--- src/rtl/imem_loader_if.sv ---
// rtl/imem_loader_if.sv - byte-stream input and instruction-buffer write port bundle
interface imem_loader_if #(
    parameter int i_adr_width   = 10,
    parameter int i_width       = 23,
    parameter int i_buffer_size = 2
);
    localparam int W = i_buffer_size * i_width;

    logic [7:0]             in_byte;
    logic                   in_valid;
    logic                   in_ready;
    logic [i_adr_width-1:0] imem_write_adr;
    logic                   imem_write;
    logic [W-1:0]           imem_in;
    logic                   load_busy;
    logic                   load_done;
    logic                   load_error;

    // loader side: consumes the byte stream, drives the buffer write port and status
    modport slave (
        input  in_byte, in_valid,
        output in_ready, imem_write_adr, imem_write, imem_in,
        output load_busy, load_done, load_error
    );

    // host / buffer side
    modport master (
        output in_byte, in_valid,
        input  in_ready, imem_write_adr, imem_write, imem_in,
        input  load_busy, load_done, load_error
    );
endinterface

--- src/rtl/imem_loader.sv ---
// rtl/imem_loader.sv - framed byte-stream program loader feeding the instruction buffer
module imem_loader #(
    parameter int         i_adr_width   = 10,
    parameter int         i_width       = 23,
    parameter int         i_buffer_size = 2,
    parameter logic [7:0] sync_byte     = 8'hA5
) (
    input  logic         clk,
    input  logic         reset,
    imem_loader_if.slave bus
);
    localparam int W     = i_buffer_size * i_width;
    localparam int BPW   = (W + 7) / 8;
    localparam int IDX_W = (BPW > 1) ? $clog2(BPW) : 1;
    localparam logic [IDX_W-1:0] LAST_IDX = IDX_W'(BPW - 1);

    typedef enum logic [3:0] {
        S_IDLE, S_ADR_LO, S_ADR_HI, S_CNT_LO, S_CNT_HI,
        S_DATA, S_WRITE, S_CSUM, S_DONE
    } state_t;

    state_t                 state_q, state_d;
    logic                   in_ready;
    logic                   accept;
    logic [7:0]             adr_lo_q;
    logic [i_adr_width-1:0] adr_q;
    logic [15:0]            cnt_q;
    logic [7:0]             csum_q;
    logic [IDX_W-1:0]       idx_q;
    logic [8*BPW-1:0]       asm_q, asm_d;
    logic [i_adr_width-1:0] write_adr_q;
    logic                   write_q;
    logic [W-1:0]           write_data_q;
    logic                   error_q;

    // the loader stalls the host only while it is busy emitting a write or the done pulse
    assign in_ready = (state_q != S_WRITE) && (state_q != S_DONE);
    assign accept   = bus.in_valid && in_ready;

    assign bus.in_ready       = in_ready;
    assign bus.imem_write_adr = write_adr_q;
    assign bus.imem_write     = write_q;
    assign bus.imem_in        = write_data_q;
    assign bus.load_busy      = (state_q != S_IDLE);
    assign bus.load_done      = (state_q == S_DONE);
    assign bus.load_error     = error_q;

    // group assembly: the incoming byte lands at its slot on top of the bytes gathered so far
    always_comb begin
        asm_d = asm_q;
        asm_d[{idx_q, 3'b000} +: 8] = bus.in_byte;
    end

    // state register
    always_ff @(posedge clk) begin
        if (reset) begin
            state_q <= S_IDLE;
        end else begin
            state_q <= state_d;
        end
    end

    // next-state logic: header fields, payload groups, then checksum
    always_comb begin
        state_d = state_q;
        case (state_q)
            S_IDLE:   if (accept && bus.in_byte == sync_byte) state_d = S_ADR_LO;
            S_ADR_LO: if (accept) state_d = S_ADR_HI;
            S_ADR_HI: if (accept) state_d = S_CNT_LO;
            S_CNT_LO: if (accept) state_d = S_CNT_HI;
            S_CNT_HI: if (accept) state_d = ({bus.in_byte, cnt_q[7:0]} != 16'd0) ? S_DATA : S_CSUM;
            S_DATA:   if (accept && idx_q == LAST_IDX) state_d = S_WRITE;
            S_WRITE:  state_d = (cnt_q > 16'd1) ? S_DATA : S_CSUM;
            S_CSUM:   if (accept) state_d = S_DONE;
            S_DONE:   state_d = S_IDLE;
            default:  state_d = S_IDLE;
        endcase
    end

    // datapath: header capture, running checksum, group assembly and the registered write port
    always_ff @(posedge clk) begin
        if (reset) begin
            adr_lo_q     <= '0;
            adr_q        <= '0;
            cnt_q        <= '0;
            csum_q       <= '0;
            idx_q        <= '0;
            asm_q        <= '0;
            write_adr_q  <= '0;
            write_q      <= 1'b0;
            write_data_q <= '0;
            error_q      <= 1'b0;
        end else begin
            write_q <= 1'b0;
            case (state_q)
                S_IDLE: begin
                    if (accept && bus.in_byte == sync_byte) begin
                        csum_q  <= '0;
                        error_q <= 1'b0;
                        idx_q   <= '0;
                    end
                end
                S_ADR_LO: begin
                    if (accept) begin
                        adr_lo_q <= bus.in_byte;
                        csum_q   <= csum_q ^ bus.in_byte;
                    end
                end
                S_ADR_HI: begin
                    if (accept) begin
                        adr_q  <= i_adr_width'({bus.in_byte, adr_lo_q});
                        csum_q <= csum_q ^ bus.in_byte;
                    end
                end
                S_CNT_LO: begin
                    if (accept) begin
                        cnt_q[7:0] <= bus.in_byte;
                        csum_q     <= csum_q ^ bus.in_byte;
                    end
                end
                S_CNT_HI: begin
                    if (accept) begin
                        cnt_q[15:8] <= bus.in_byte;
                        csum_q      <= csum_q ^ bus.in_byte;
                        idx_q       <= '0;
                    end
                end
                S_DATA: begin
                    if (accept) begin
                        asm_q  <= asm_d;
                        csum_q <= csum_q ^ bus.in_byte;
                        if (idx_q == LAST_IDX) begin
                            // bits of the last byte above W fall off in the cast
                            idx_q        <= '0;
                            write_q      <= 1'b1;
                            write_data_q <= W'(asm_d);
                            write_adr_q  <= adr_q;
                        end else begin
                            idx_q <= idx_q + 1'b1;
                        end
                    end
                end
                S_WRITE: begin
                    // address wraps naturally at 2^i_adr_width
                    adr_q <= adr_q + 1'b1;
                    cnt_q <= cnt_q - 16'd1;
                end
                S_CSUM: begin
                    if (accept) error_q <= (bus.in_byte != csum_q);
                end
                default: ;
            endcase
        end
    end
endmodule

--- src/flat_wrapper.sv ---
// flat-port wrapper written by rule: the top's interface ports become plain ports
module imem_loader_flat 
#(
    parameter int         i_adr_width   = 10,
    parameter int         i_width       = 23,
    parameter int         i_buffer_size = 2,
    parameter logic [7:0] sync_byte     = 8'hA5
)
  (clk, reset, bus_in_byte, bus_in_valid, bus_in_ready, bus_imem_write_adr, bus_imem_write, bus_imem_in, bus_load_busy, bus_load_done, bus_load_error);
  imem_loader_if #(.i_adr_width(i_adr_width), .i_width(i_width), .i_buffer_size(i_buffer_size)) bus_i ();
  input  logic clk;
  input  logic reset;
  input wire logic [$bits(bus_i.in_byte)-1:0] bus_in_byte;
  input wire logic [$bits(bus_i.in_valid)-1:0] bus_in_valid;
  output wire logic [$bits(bus_i.in_ready)-1:0] bus_in_ready;
  output wire logic [$bits(bus_i.imem_write_adr)-1:0] bus_imem_write_adr;
  output wire logic [$bits(bus_i.imem_write)-1:0] bus_imem_write;
  output wire logic [$bits(bus_i.imem_in)-1:0] bus_imem_in;
  output wire logic [$bits(bus_i.load_busy)-1:0] bus_load_busy;
  output wire logic [$bits(bus_i.load_done)-1:0] bus_load_done;
  output wire logic [$bits(bus_i.load_error)-1:0] bus_load_error;
  assign bus_i.in_byte = bus_in_byte;
  assign bus_i.in_valid = bus_in_valid;
  assign bus_in_ready = bus_i.in_ready;
  assign bus_imem_write_adr = bus_i.imem_write_adr;
  assign bus_imem_write = bus_i.imem_write;
  assign bus_imem_in = bus_i.imem_in;
  assign bus_load_busy = bus_i.load_busy;
  assign bus_load_done = bus_i.load_done;
  assign bus_load_error = bus_i.load_error;
  imem_loader #(.i_adr_width(i_adr_width), .i_width(i_width), .i_buffer_size(i_buffer_size), .sync_byte(sync_byte)) u_core (.clk(clk), .reset(reset), .bus(bus_i));
endmodule
--- config.mk ---
export PLATFORM = asap7
export DESIGN_NAME = imem_loader_flat
export DESIGN_NICKNAME = d
export VERILOG_FILES = /design/src/rtl/imem_loader_if.sv /design/src/rtl/imem_loader.sv /design/src/flat_wrapper.sv
export SDC_FILE = /design/constraint.sdc
export NUM_CORES = 1
export LEC_CHECK = 0
export ABC_AREA = 1
export BUFFER_PORTS_ARGS = -buffer_cell BUFx2_ASAP7_75t_R
export CORE_MARGIN = 2
export CORE_UTILIZATION = 65
export CORNER = TC
export CTS_CLUSTER_DIAMETER = 20
export DETAILED_ROUTE_END_ITERATION = 10
export GPL_TIMING_DRIVEN = 1
export PLACE_DENSITY = 0.89
export SLEW_MARGIN = 15
export SYNTH_ARGS = -nofsm -noshare
export SYNTH_HDL_FRONTEND = slang
export SYNTH_SLANG_ARGS = --single-unit
export TNS_END_PERCENT = 5
--- constraint.sdc ---
# times in ps, capacitances in fF
create_clock -name clk -period 510 [get_ports clk]
set_input_delay 102 -clock clk [delete_from_list [all_inputs] [get_ports clk]]
set_output_delay 102 -clock clk [all_outputs]
set_load 0.5 [all_outputs]
# Yosys cells after proc, flatten, opt, wreduce, memory -nomap -nowiden
# Index checks and enable logic that the tools add are counted.
# word_totals
inputBits	11
register_bits	155
output_inout_bits	61
mem_bits_rw	0
latch_bits	0
word_cells	97
n_memories	0
romBits	0
# op_classes
reduce_logical	25
bitwise_logic	3
n_mux	28
mul	0
shifts	2
n_addsub	4
n_lt_le_gt_ge	1
n_eq_ne	22
div	0
# ops
operator	n
$bwmux W48	1
$pmux W8 S2	3
$shift A8 B8 Y48 const A	1
$shiftx A8 B8 Y48	1
$pmux W4 S8	1
$mux W4	7
$mux W8	3
$pmux W10 S2	1
$ne A2 B1 Y1 const B	9
$eq A4 B3 Y1 const B	4
$gt A16 B1 Y1 const B	1
$reduce_bool A16 Y1	1
$sub A16 B1 Y16 const B	1
$mux W3	4
$add A10 B1 Y10 const B	1
$mux W10	1
$reduce_and A2 Y1	5
$reduce_bool A2 Y1	5
$pmux W3 S3	1
$reduce_and A3 Y1	3
$eq A4 B2 Y1 const B	2
$eq A8 B8 Y1 const B	1
$ne A8 B8 Y1	1
$neg A6 Y8	1
other kinds (19)	26

# Longest topological paths before layout
# Gate-level depths: netlist of the first run.
# logic_depth
ltp_word	6
depth_mapped	12
ltp_nobuf	10

# Least setup slack after synthesis of the first run
# No wires, ideal clock.
# synth_timing
kind	input port to flip-flop
from	input bus_in_valid
to	register u_core.asm_q[17]
path_slack_ps	188.6
arrival_ps	301.3
cell_stages	7
setup_ps	20.1
required_ps	489.9
cell_sequence	BUFx2 > INVx1 > OR5x1 > BUFx2 > BUFx2 > NAND2x1 > OA211x2
# synth_between
elab_chain_cells	2
# synth_lines
item	line_no	source
start, declared	flat_wrapper.sv:14	input wire logic [$bits(bus_i.in_valid)-1:0] bus_in_valid;
$logic_and A1 B1 Y1	imem_loader.sv:38	assign accept = bus.in_valid && in_ready;
$reduce_and A2 Y1 (no source line)	-	
end signal, assigned	imem_loader.sv:130	asm_q <= asm_d;
end, declared	imem_loader.sv:30	logic [8*BPW-1:0] asm_q, asm_d;
# Every way passes these cells.
# A chain may end at the register's enable or synchronous reset.

# Worst setup path in the final report of the first run
# layout_timing
from	register u_core.state_q[1]
to	output bus_load_busy
# layout_between
elab_chain_cells	1
# layout_lines
item	line_no	source
start, declared	imem_loader.sv:22	state_t state_q, state_d;
start signal, assigned	imem_loader.sv:59	state_q <= state_d;
$reduce_bool A4 Y1	imem_loader.sv:44	assign bus.load_busy = (state_q != S_IDLE);
end, declared	flat_wrapper.sv:19	output wire logic [$bits(bus_i.load_busy)-1:0] bus_load_busy;
# Every way passes these cells.

==> impl_results.md, run 1 <==
* Outcome: complete, no violations
* Final core utilization at between 70% and 80%
* TritonCTS buffer count at 17
* Routability cong. at between 0.5 and 0.6
* Slew margin rel. at 33.5%
* Reg area at ~43 um^2
* Remaining global-route overflow at 0
* Initial Utilization at between 60% and 70%
* Pwr per Cell Area at 5880 nW/um^2
* Period utilisation layout at 82.8%
* Post-Route Skew at 5.15 ps
* DRC at 0
* Final Hold Viols at 0
* First-pass GRT wire length at 3540 um
* Pre-CTS setup slack at 118 ps
* Max Slew Vio Count at 0
* I/O pin total at 72
* Antenna cells at 0
* Hold path endpoint: u_core.bus.imem_in[18]$_SDFFE_PP0P_
* RSZ-0062 raised after global routing: no
* Count leader, synth: DFFHQNx1
* Drt first-iter violations at ~210
* Synth area leaders: DFFHQNx1, AOI21x1, AO21x1, NOR2x1, OAI21x1
* Core area at roughly 170 um^2
* CP dominant cell by count: AND2x2
* Final setup viols at 0
* DP Cell Count at roughly 1000
* Leak Pwr at about 120 nW
* Routed Antenna Nets at 0
* Required @ worst endpoint at between 400 and 500 ps
* Hold Crit Class: reg2reg
* Synth top area share at 36.9%
* Max-cap violation count at 0
* CTS Buffer Depth at 2
* Sink Count at around 150
* Peak VDD IR at 0.00260 V
* Asr flop ratio synth at 0%
* Yosys top cell by area: DFFHQNx1
* Most frequent cells after synthesis: DFFHQNx1, INVx1, AO21x1
* CTS tree: done
* Largest net degree at the start of global routing at 66
* Clk root buf: BUFx4
* Syn Area/Cell at about 0.13 um^2
* GRT Util Overall at 8.82%
* CP bufs+invs at 2
* Avg WL per Cell at 2.00 um
* Worst Max-Slew Pin Slew at 213 ps
* Post-Place Cell Area at 119 um^2
* Clock Latency Late Sink at 85 ps
* Register area share after synthesis at 36.9%
* First drt pass iteration count at 4
* Worst Setup Start Kind: flop
* Synth Instances at 924
* Syn nets at 935
* Total power at 0.735 mW
* Slowest Stage Delay on Critical Path at 90 ps
* Hold_sp: u_core.bus.imem_in[18]$_SDFFE_PP0P_
* Setup ws final at 88.0 ps
* Worst r2r src: u_core.state_q[3]$_SDFFE_PP0P_
* Nets@finish at 973
* F_max at 2370 MHz
* Crit-path slowest cell: DFFHQNx1
* Post-CTS Setup Repair Bufs at 0
* Yosys cell types at 34
* Final min period at roughly 420 ps
* Synth Cell Area at 116 um^2
* Die area at 302 um^2
* FF-to-FF End: u_core.state_q[1]$_SDFFE_PP0P_
* Crit path cell chain: AND2x2 > AND2x2 > INVx1 > BUFx2
* Crit path launch: u_core.state_q[1]$_SDFFE_PP0P_
* Synth warn at 1
* # resized after CTS at 0
* Final HPWL DP at 1540 um
* Non-Filler Instances at about 1100
* Register bit count reported by yosys at between 100 and 150
* Fraction of final layout cells sized beyond drive strength 1 at 24.3%
* Die Wd at 17.4 um
* Vias at 7731
* Number of global-route vias before repair at 7272
* Vias/cell at 7.22
* Design area at around 120 um^2
* Multi-input logic area at 61.6 um^2
* Setup tns final at 0 ps
* Arrival time worst endpoint at 320 ps
* CP Class: reg2out
* FF-to-FF setup slack at ~100 ps
* Routed wire length at 2140 um
* CTS H-tree depth at 4
* Hold Path Depth at 1
* Fin Hold WS at 53.1 ps
* # fillers at 841
* CP endpoint kind: output pin
* Worst R2R Path Depth at 9
* PortBufs at 71
* Die height at 17.4 um
* Row count at 48
* Worst Path Max Fanout at 11
* Top FF cell, synth: DFFHQNx1
* Clk pin slew, worst setup/hold paths at approximately 16 ps
* Delay-heaviest family, CP: flip-flops
* Syn-to-layout area delta at 7.43%
* Hold Buf Count CTS at 0
[registers in the layout, summed over array words and instances, names as in the netlist, 3 cells and up]
name	flops
u_core.adr_q	10
u_core.adr_lo_q	8
u_core.csum_q	8
u_core.cnt_q	16
u_core.bus.imem_in	46
u_core.asm_q	40
u_core.idx_q	3
u_core.state_q	4
u_core.bus.imem_write_adr	10
[worst register-to-register path, delay by kind of cell, from the launching register on]
family / cells / stage delay, ps
buffers and inverters: 1 / 28
AND/OR/NAND/NOR: 5 / 146
AO/OA/AOI/OAI: 3 / 137
flip-flops: 1 / 81
[layout by cell type (no fill, tap or decap), types with 3 or more instances in the layout]
cell type	count
NAND3x1	16
BUFx3	5
INVx1	124
INVx3	7
DFFHQNx1	147
NOR2x1	84
OR3x1	9
AND3x1	16
BUFx2	72
AND2x2	23
XOR2x2	11
OR4x1	4
NAND2x1	77
OAI21x1	59
NOR2x2	6
BUFx4f	3
AOI21x1	86
OA211x2	32
INVx5	3
OA21x2	40
BUFx6f	4
AO21x1	89
AND4x1	3
NAND2x2	4
BUFx10	18
AOI211x1	14
AND5x1	3
[where the power goes]
| group | switching, mW | internal (mW) |
|---|---|---|
| Sequential | 0.00180 | 0.345 |
| Combinational | 0.0359 | 0.0163 |
| Clock | 0.141 | 0.194 |
[layout make-up]
type                    instances  area share [%]
multi-input cells             587            49.4
well taps                      96            2.24
inverters                     129            4.64
clock buffers                  24            3.71
clock inverters                 8           0.759
flip-flops and latches        147            34.3
repair buffers                 80            4.96
[layer usage]
layer  part of all wire [%]  vias to the layer above  wire, um  global-route usage (%)
M7                        0                        -         0                       0
M6                        0                        0         0                       0
M5                      1.7                        0        36                    1.83
M4                       10                       53       217                    2.92
M3                       51                      445      1080                    17.9
M2                       38                     4118       804                    19.9
M1                        -                     3115         -                       -
[worst max-delay path by stage]
stage	end	slack [ps]	cells past startpoint
2_1_floorplan	u_core.asm_q[17]$_SDFFE_PP0P_	189	7
5_1_grt	bus_load_busy	79	4
3_5_place_dp	u_core.state_q[1]$_SDFFE_PP0P_	118	9
3_3_place_gp	u_core.state_q[1]$_SDFFE_PP0P_	127	9
4_1_cts	bus_load_busy	89	4
6_report	bus_load_busy	88	4
[cell families (layout without fill, tap and decap cells)]
logic type | Yosys count | after routing | synth area share (%)
buffers and inverters | 190 | 241 | 10.1
DFF | 147 | 147 | 36.9
xor gates and xnor gates | 13 | 13 | 1.79
and+or+nand+nor | 249 | 249 | 20.6
AOI/OAI and AO/OA | 325 | 325 | 30.6
Power figures use the tool's default switching activity.
==> inputs of run 2 (changes only) <==
--- a/config.mk
+++ b/config.mk
@@ -8,12 +8,12 @@
 export ABC_AREA = 1
 export BUFFER_PORTS_ARGS = -buffer_cell BUFx2_ASAP7_75t_R
 export CORE_MARGIN = 2
-export CORE_UTILIZATION = 65
+export CORE_UTILIZATION = 60
 export CORNER = TC
 export CTS_CLUSTER_DIAMETER = 20
 export DETAILED_ROUTE_END_ITERATION = 10
 export GPL_TIMING_DRIVEN = 1
-export PLACE_DENSITY = 0.89
+export PLACE_DENSITY = 0.84
 export SLEW_MARGIN = 15
 export SYNTH_ARGS = -nofsm -noshare
 export SYNTH_HDL_FRONTEND = slang
==> constraint.sdc (replaced) <==
# times in ps, capacitances in fF
create_clock -name clk -period 390 [get_ports clk]
set_input_delay 78 -clock clk [delete_from_list [all_inputs] [get_ports clk]]
set_output_delay 78 -clock clk [all_outputs]
set_load 0.5 [all_outputs]
==> impl_results.md, run 2 (synthesis gave the netlist of run 1 again) <==
* Commonest non-fill, non-tap cell in the layout: DFFHQNx1
* # resized after CTS at 2 (+2)
* M4 Routed Length at 181 um (-17%)
* Routed Antenna Nets at 0 (unchanged)
* Slew margin rel. at 51.8% (+18 points)
* Peak VDD IR at 0.00427 V (+64%)
* Hold Crit Class: reg2reg
* Hold Buf Count CTS at 0 (unchanged)
* Final min period at ~370 ps
* Post-CTS Setup Repair Bufs at 0 (unchanged)
* Die height at 17.9 um (+3.1%)
* Arrival time worst endpoint at 294 ps (-26 ps)
* Syn-to-layout area delta at 8.63%
* CTS tree: done
* Setup ws final at 18.4 ps (-69.6 ps)
* PortBufs at 71 (unchanged)
* First-pass GRT wire length at 3420 um (-3.4%)
* Period utilisation layout at 95.3%
* Design area at 126 um^2 (+1.1%)
* Drt first-iter violations at 190 (-11%)
* Pwr per Cell Area at 7650 nW/um^2 (+30%)
* Remaining global-route overflow at 0 (unchanged)
* Final setup viols at 0 (unchanged)
* DRC at 0 (unchanged)
* Max Slew Vio Count at 0 (unchanged)
* Wl on M2 at 834 um (+3.7%)
* Clk pin slew, worst setup/hold paths at 16 ps (about the same)
* Vias/cell at 7.10 (-1.6%)
* Commonest cells after routing, fill and taps aside: DFFHQNx1, INVx1, AO21x1
* M3 WL at 1020 um (-5.5%)
* Leak Pwr at 125 nW (+2.6%)
* Sink Count at 147 (unchanged)
* CP endpoint kind: output pin
* Antenna cells at 0 (unchanged)
* Nets@finish at 983 (+1.0%)
* Row count at 50 (+4.2%)
* Max reg flops at 46 (unchanged)
* F_max at 2690 MHz
* Largest net degree at the start of global routing at 66 (unchanged)
* Worst Path Max Fanout at 11 (unchanged)
* Vias at 7704 (-0.35%)
* Die Wd at 17.9 um (+3.1%)
* Initial Utilization at 62.3% (-5.2 points)
* Clk root buf: BUFx4
* First drt pass iteration count at 4 (unchanged)
* Outcome: complete, no violations
* Setup tns final at 0 ps (unchanged)
* Core area at 187 um^2 (+8.4%)
* GRT Util Overall at 7.89% (-0.93 points)
* Number of global-route vias before repair at 7140 (-1.8%)
* Post-Route Skew at 5.13 ps (-0.0172 ps)
* RSZ-0062 raised after global routing: no
* Worst Max-Slew Pin Slew at 154 ps (-58.6 ps)
* Avg WL per Cell at 1.91 um (-4.7%)
* Fraction of final layout cells sized beyond drive strength 1 at 25.2% (+0.87 points)
* Final core utilization at 67.6% (-4.9 points)
* CTS Buffer Depth at 2 (unchanged)
* TritonCTS buffer count at 17 (unchanged)
* Die area at 321 um^2 (+6.4%)
* Clock Latency Late Sink at 84 ps (about the same)
* Worst Setup Start Kind: flop
* CP Class: reg2out
* Required @ worst endpoint at 312 ps (-96 ps)
* Routed wire length at 2070 um (-3.5%)
* Pre-CTS setup slack at 35.6 ps (-82.8 ps)
* I/O pin total at 72 (unchanged)
* Routability cong. at 0.562 (-3.1%)
* Final HPWL DP at 1480 um (-4.3%)
* Max-cap violation count at 0 (unchanged)
* Final Hold Viols at 0 (unchanged)
* CTS H-tree depth at 4 (unchanged)
* Post-Place Cell Area at 121 um^2 (+1.1%)
-- run 2: changes by cell type in the layout (fill, tap and decap cells not counted), sizes merged --
cell	before	now
BUF	104	111
INV	136	139
-- run 2: final cells by class --
cell class	instances	area (um^2)
multi-input cells	587	61.7
fillers	945	60.4
flip-flops and latches	147	42.9
repair buffers	90	7.36
inverters	129	5.79
clock buffers	21	4.33
well taps	100	2.92
clock inverters	11	1.30
-- run 2: worst paths after layout --
check / depth (start not counted) / end / from / slack (ps)
worst min-delay path: 1 / u_core.bus.imem_in[4]$_SDFFE_PP0P_ / u_core.bus.imem_in[4]$_SDFFE_PP0P_ / 53
worst max-delay path: 5 / bus_load_busy / u_core.state_q[2]$_SDFFE_PP0P_ / 18
worst max register to register: 10 / u_core.bus.imem_write_adr[5]$_SDFFE_PP0P_ / u_core.state_q[3]$_SDFFE_PP0P_ / 23
worst min register to register: 1 / u_core.bus.imem_in[4]$_SDFFE_PP0P_ / u_core.bus.imem_in[4]$_SDFFE_PP0P_ / 53
-- run 2: stage by stage --
| stage | cells | hold slack, ps | power [mW] |
|---|---|---|---|
| after floorplan | 924 | 51.3 | 0.530 |
| after global placement | 1053 | 52.6 | 0.540 |
| after detailed placement | 1053 | 53.0 | 0.540 |
| after CTS | 1085 | 52.0 | 0.969 |
| after global routing | 1085 | 52.0 | 0.986 |
| final | 1085 | 52.7 | 0.966 |
-- run 2: routing by layer --
| metal | vias to the layer above | global-route usage (%) | part of all wire [%] |
|---|---|---|---|
| M1 | 3135 | - | - |
| M2 | 4171 | 18.8 | 40 |
| M3 | 352 | 15.5 | 50 |
| M4 | 46 | 2.41 | 8.8 |
| M5 | 0 | 1.53 | 1.3 |
| M6 | 0 | 0 | 0 |
| M7 | - | 0 | 0 |
-- run 2: where the power goes --
part,switching [mW],internal [mW]
sequential,0.00172,0.451
combinational,0.0485,0.0240
clock,0.194,0.247
-- run 2: worst max-delay path: stages, from the launching register on --
cell and delay, ps:
DFFHQNx1 61, BUFx3 31, AND2x2 30, AND2x4 33
INVx1 24, BUFx2 25
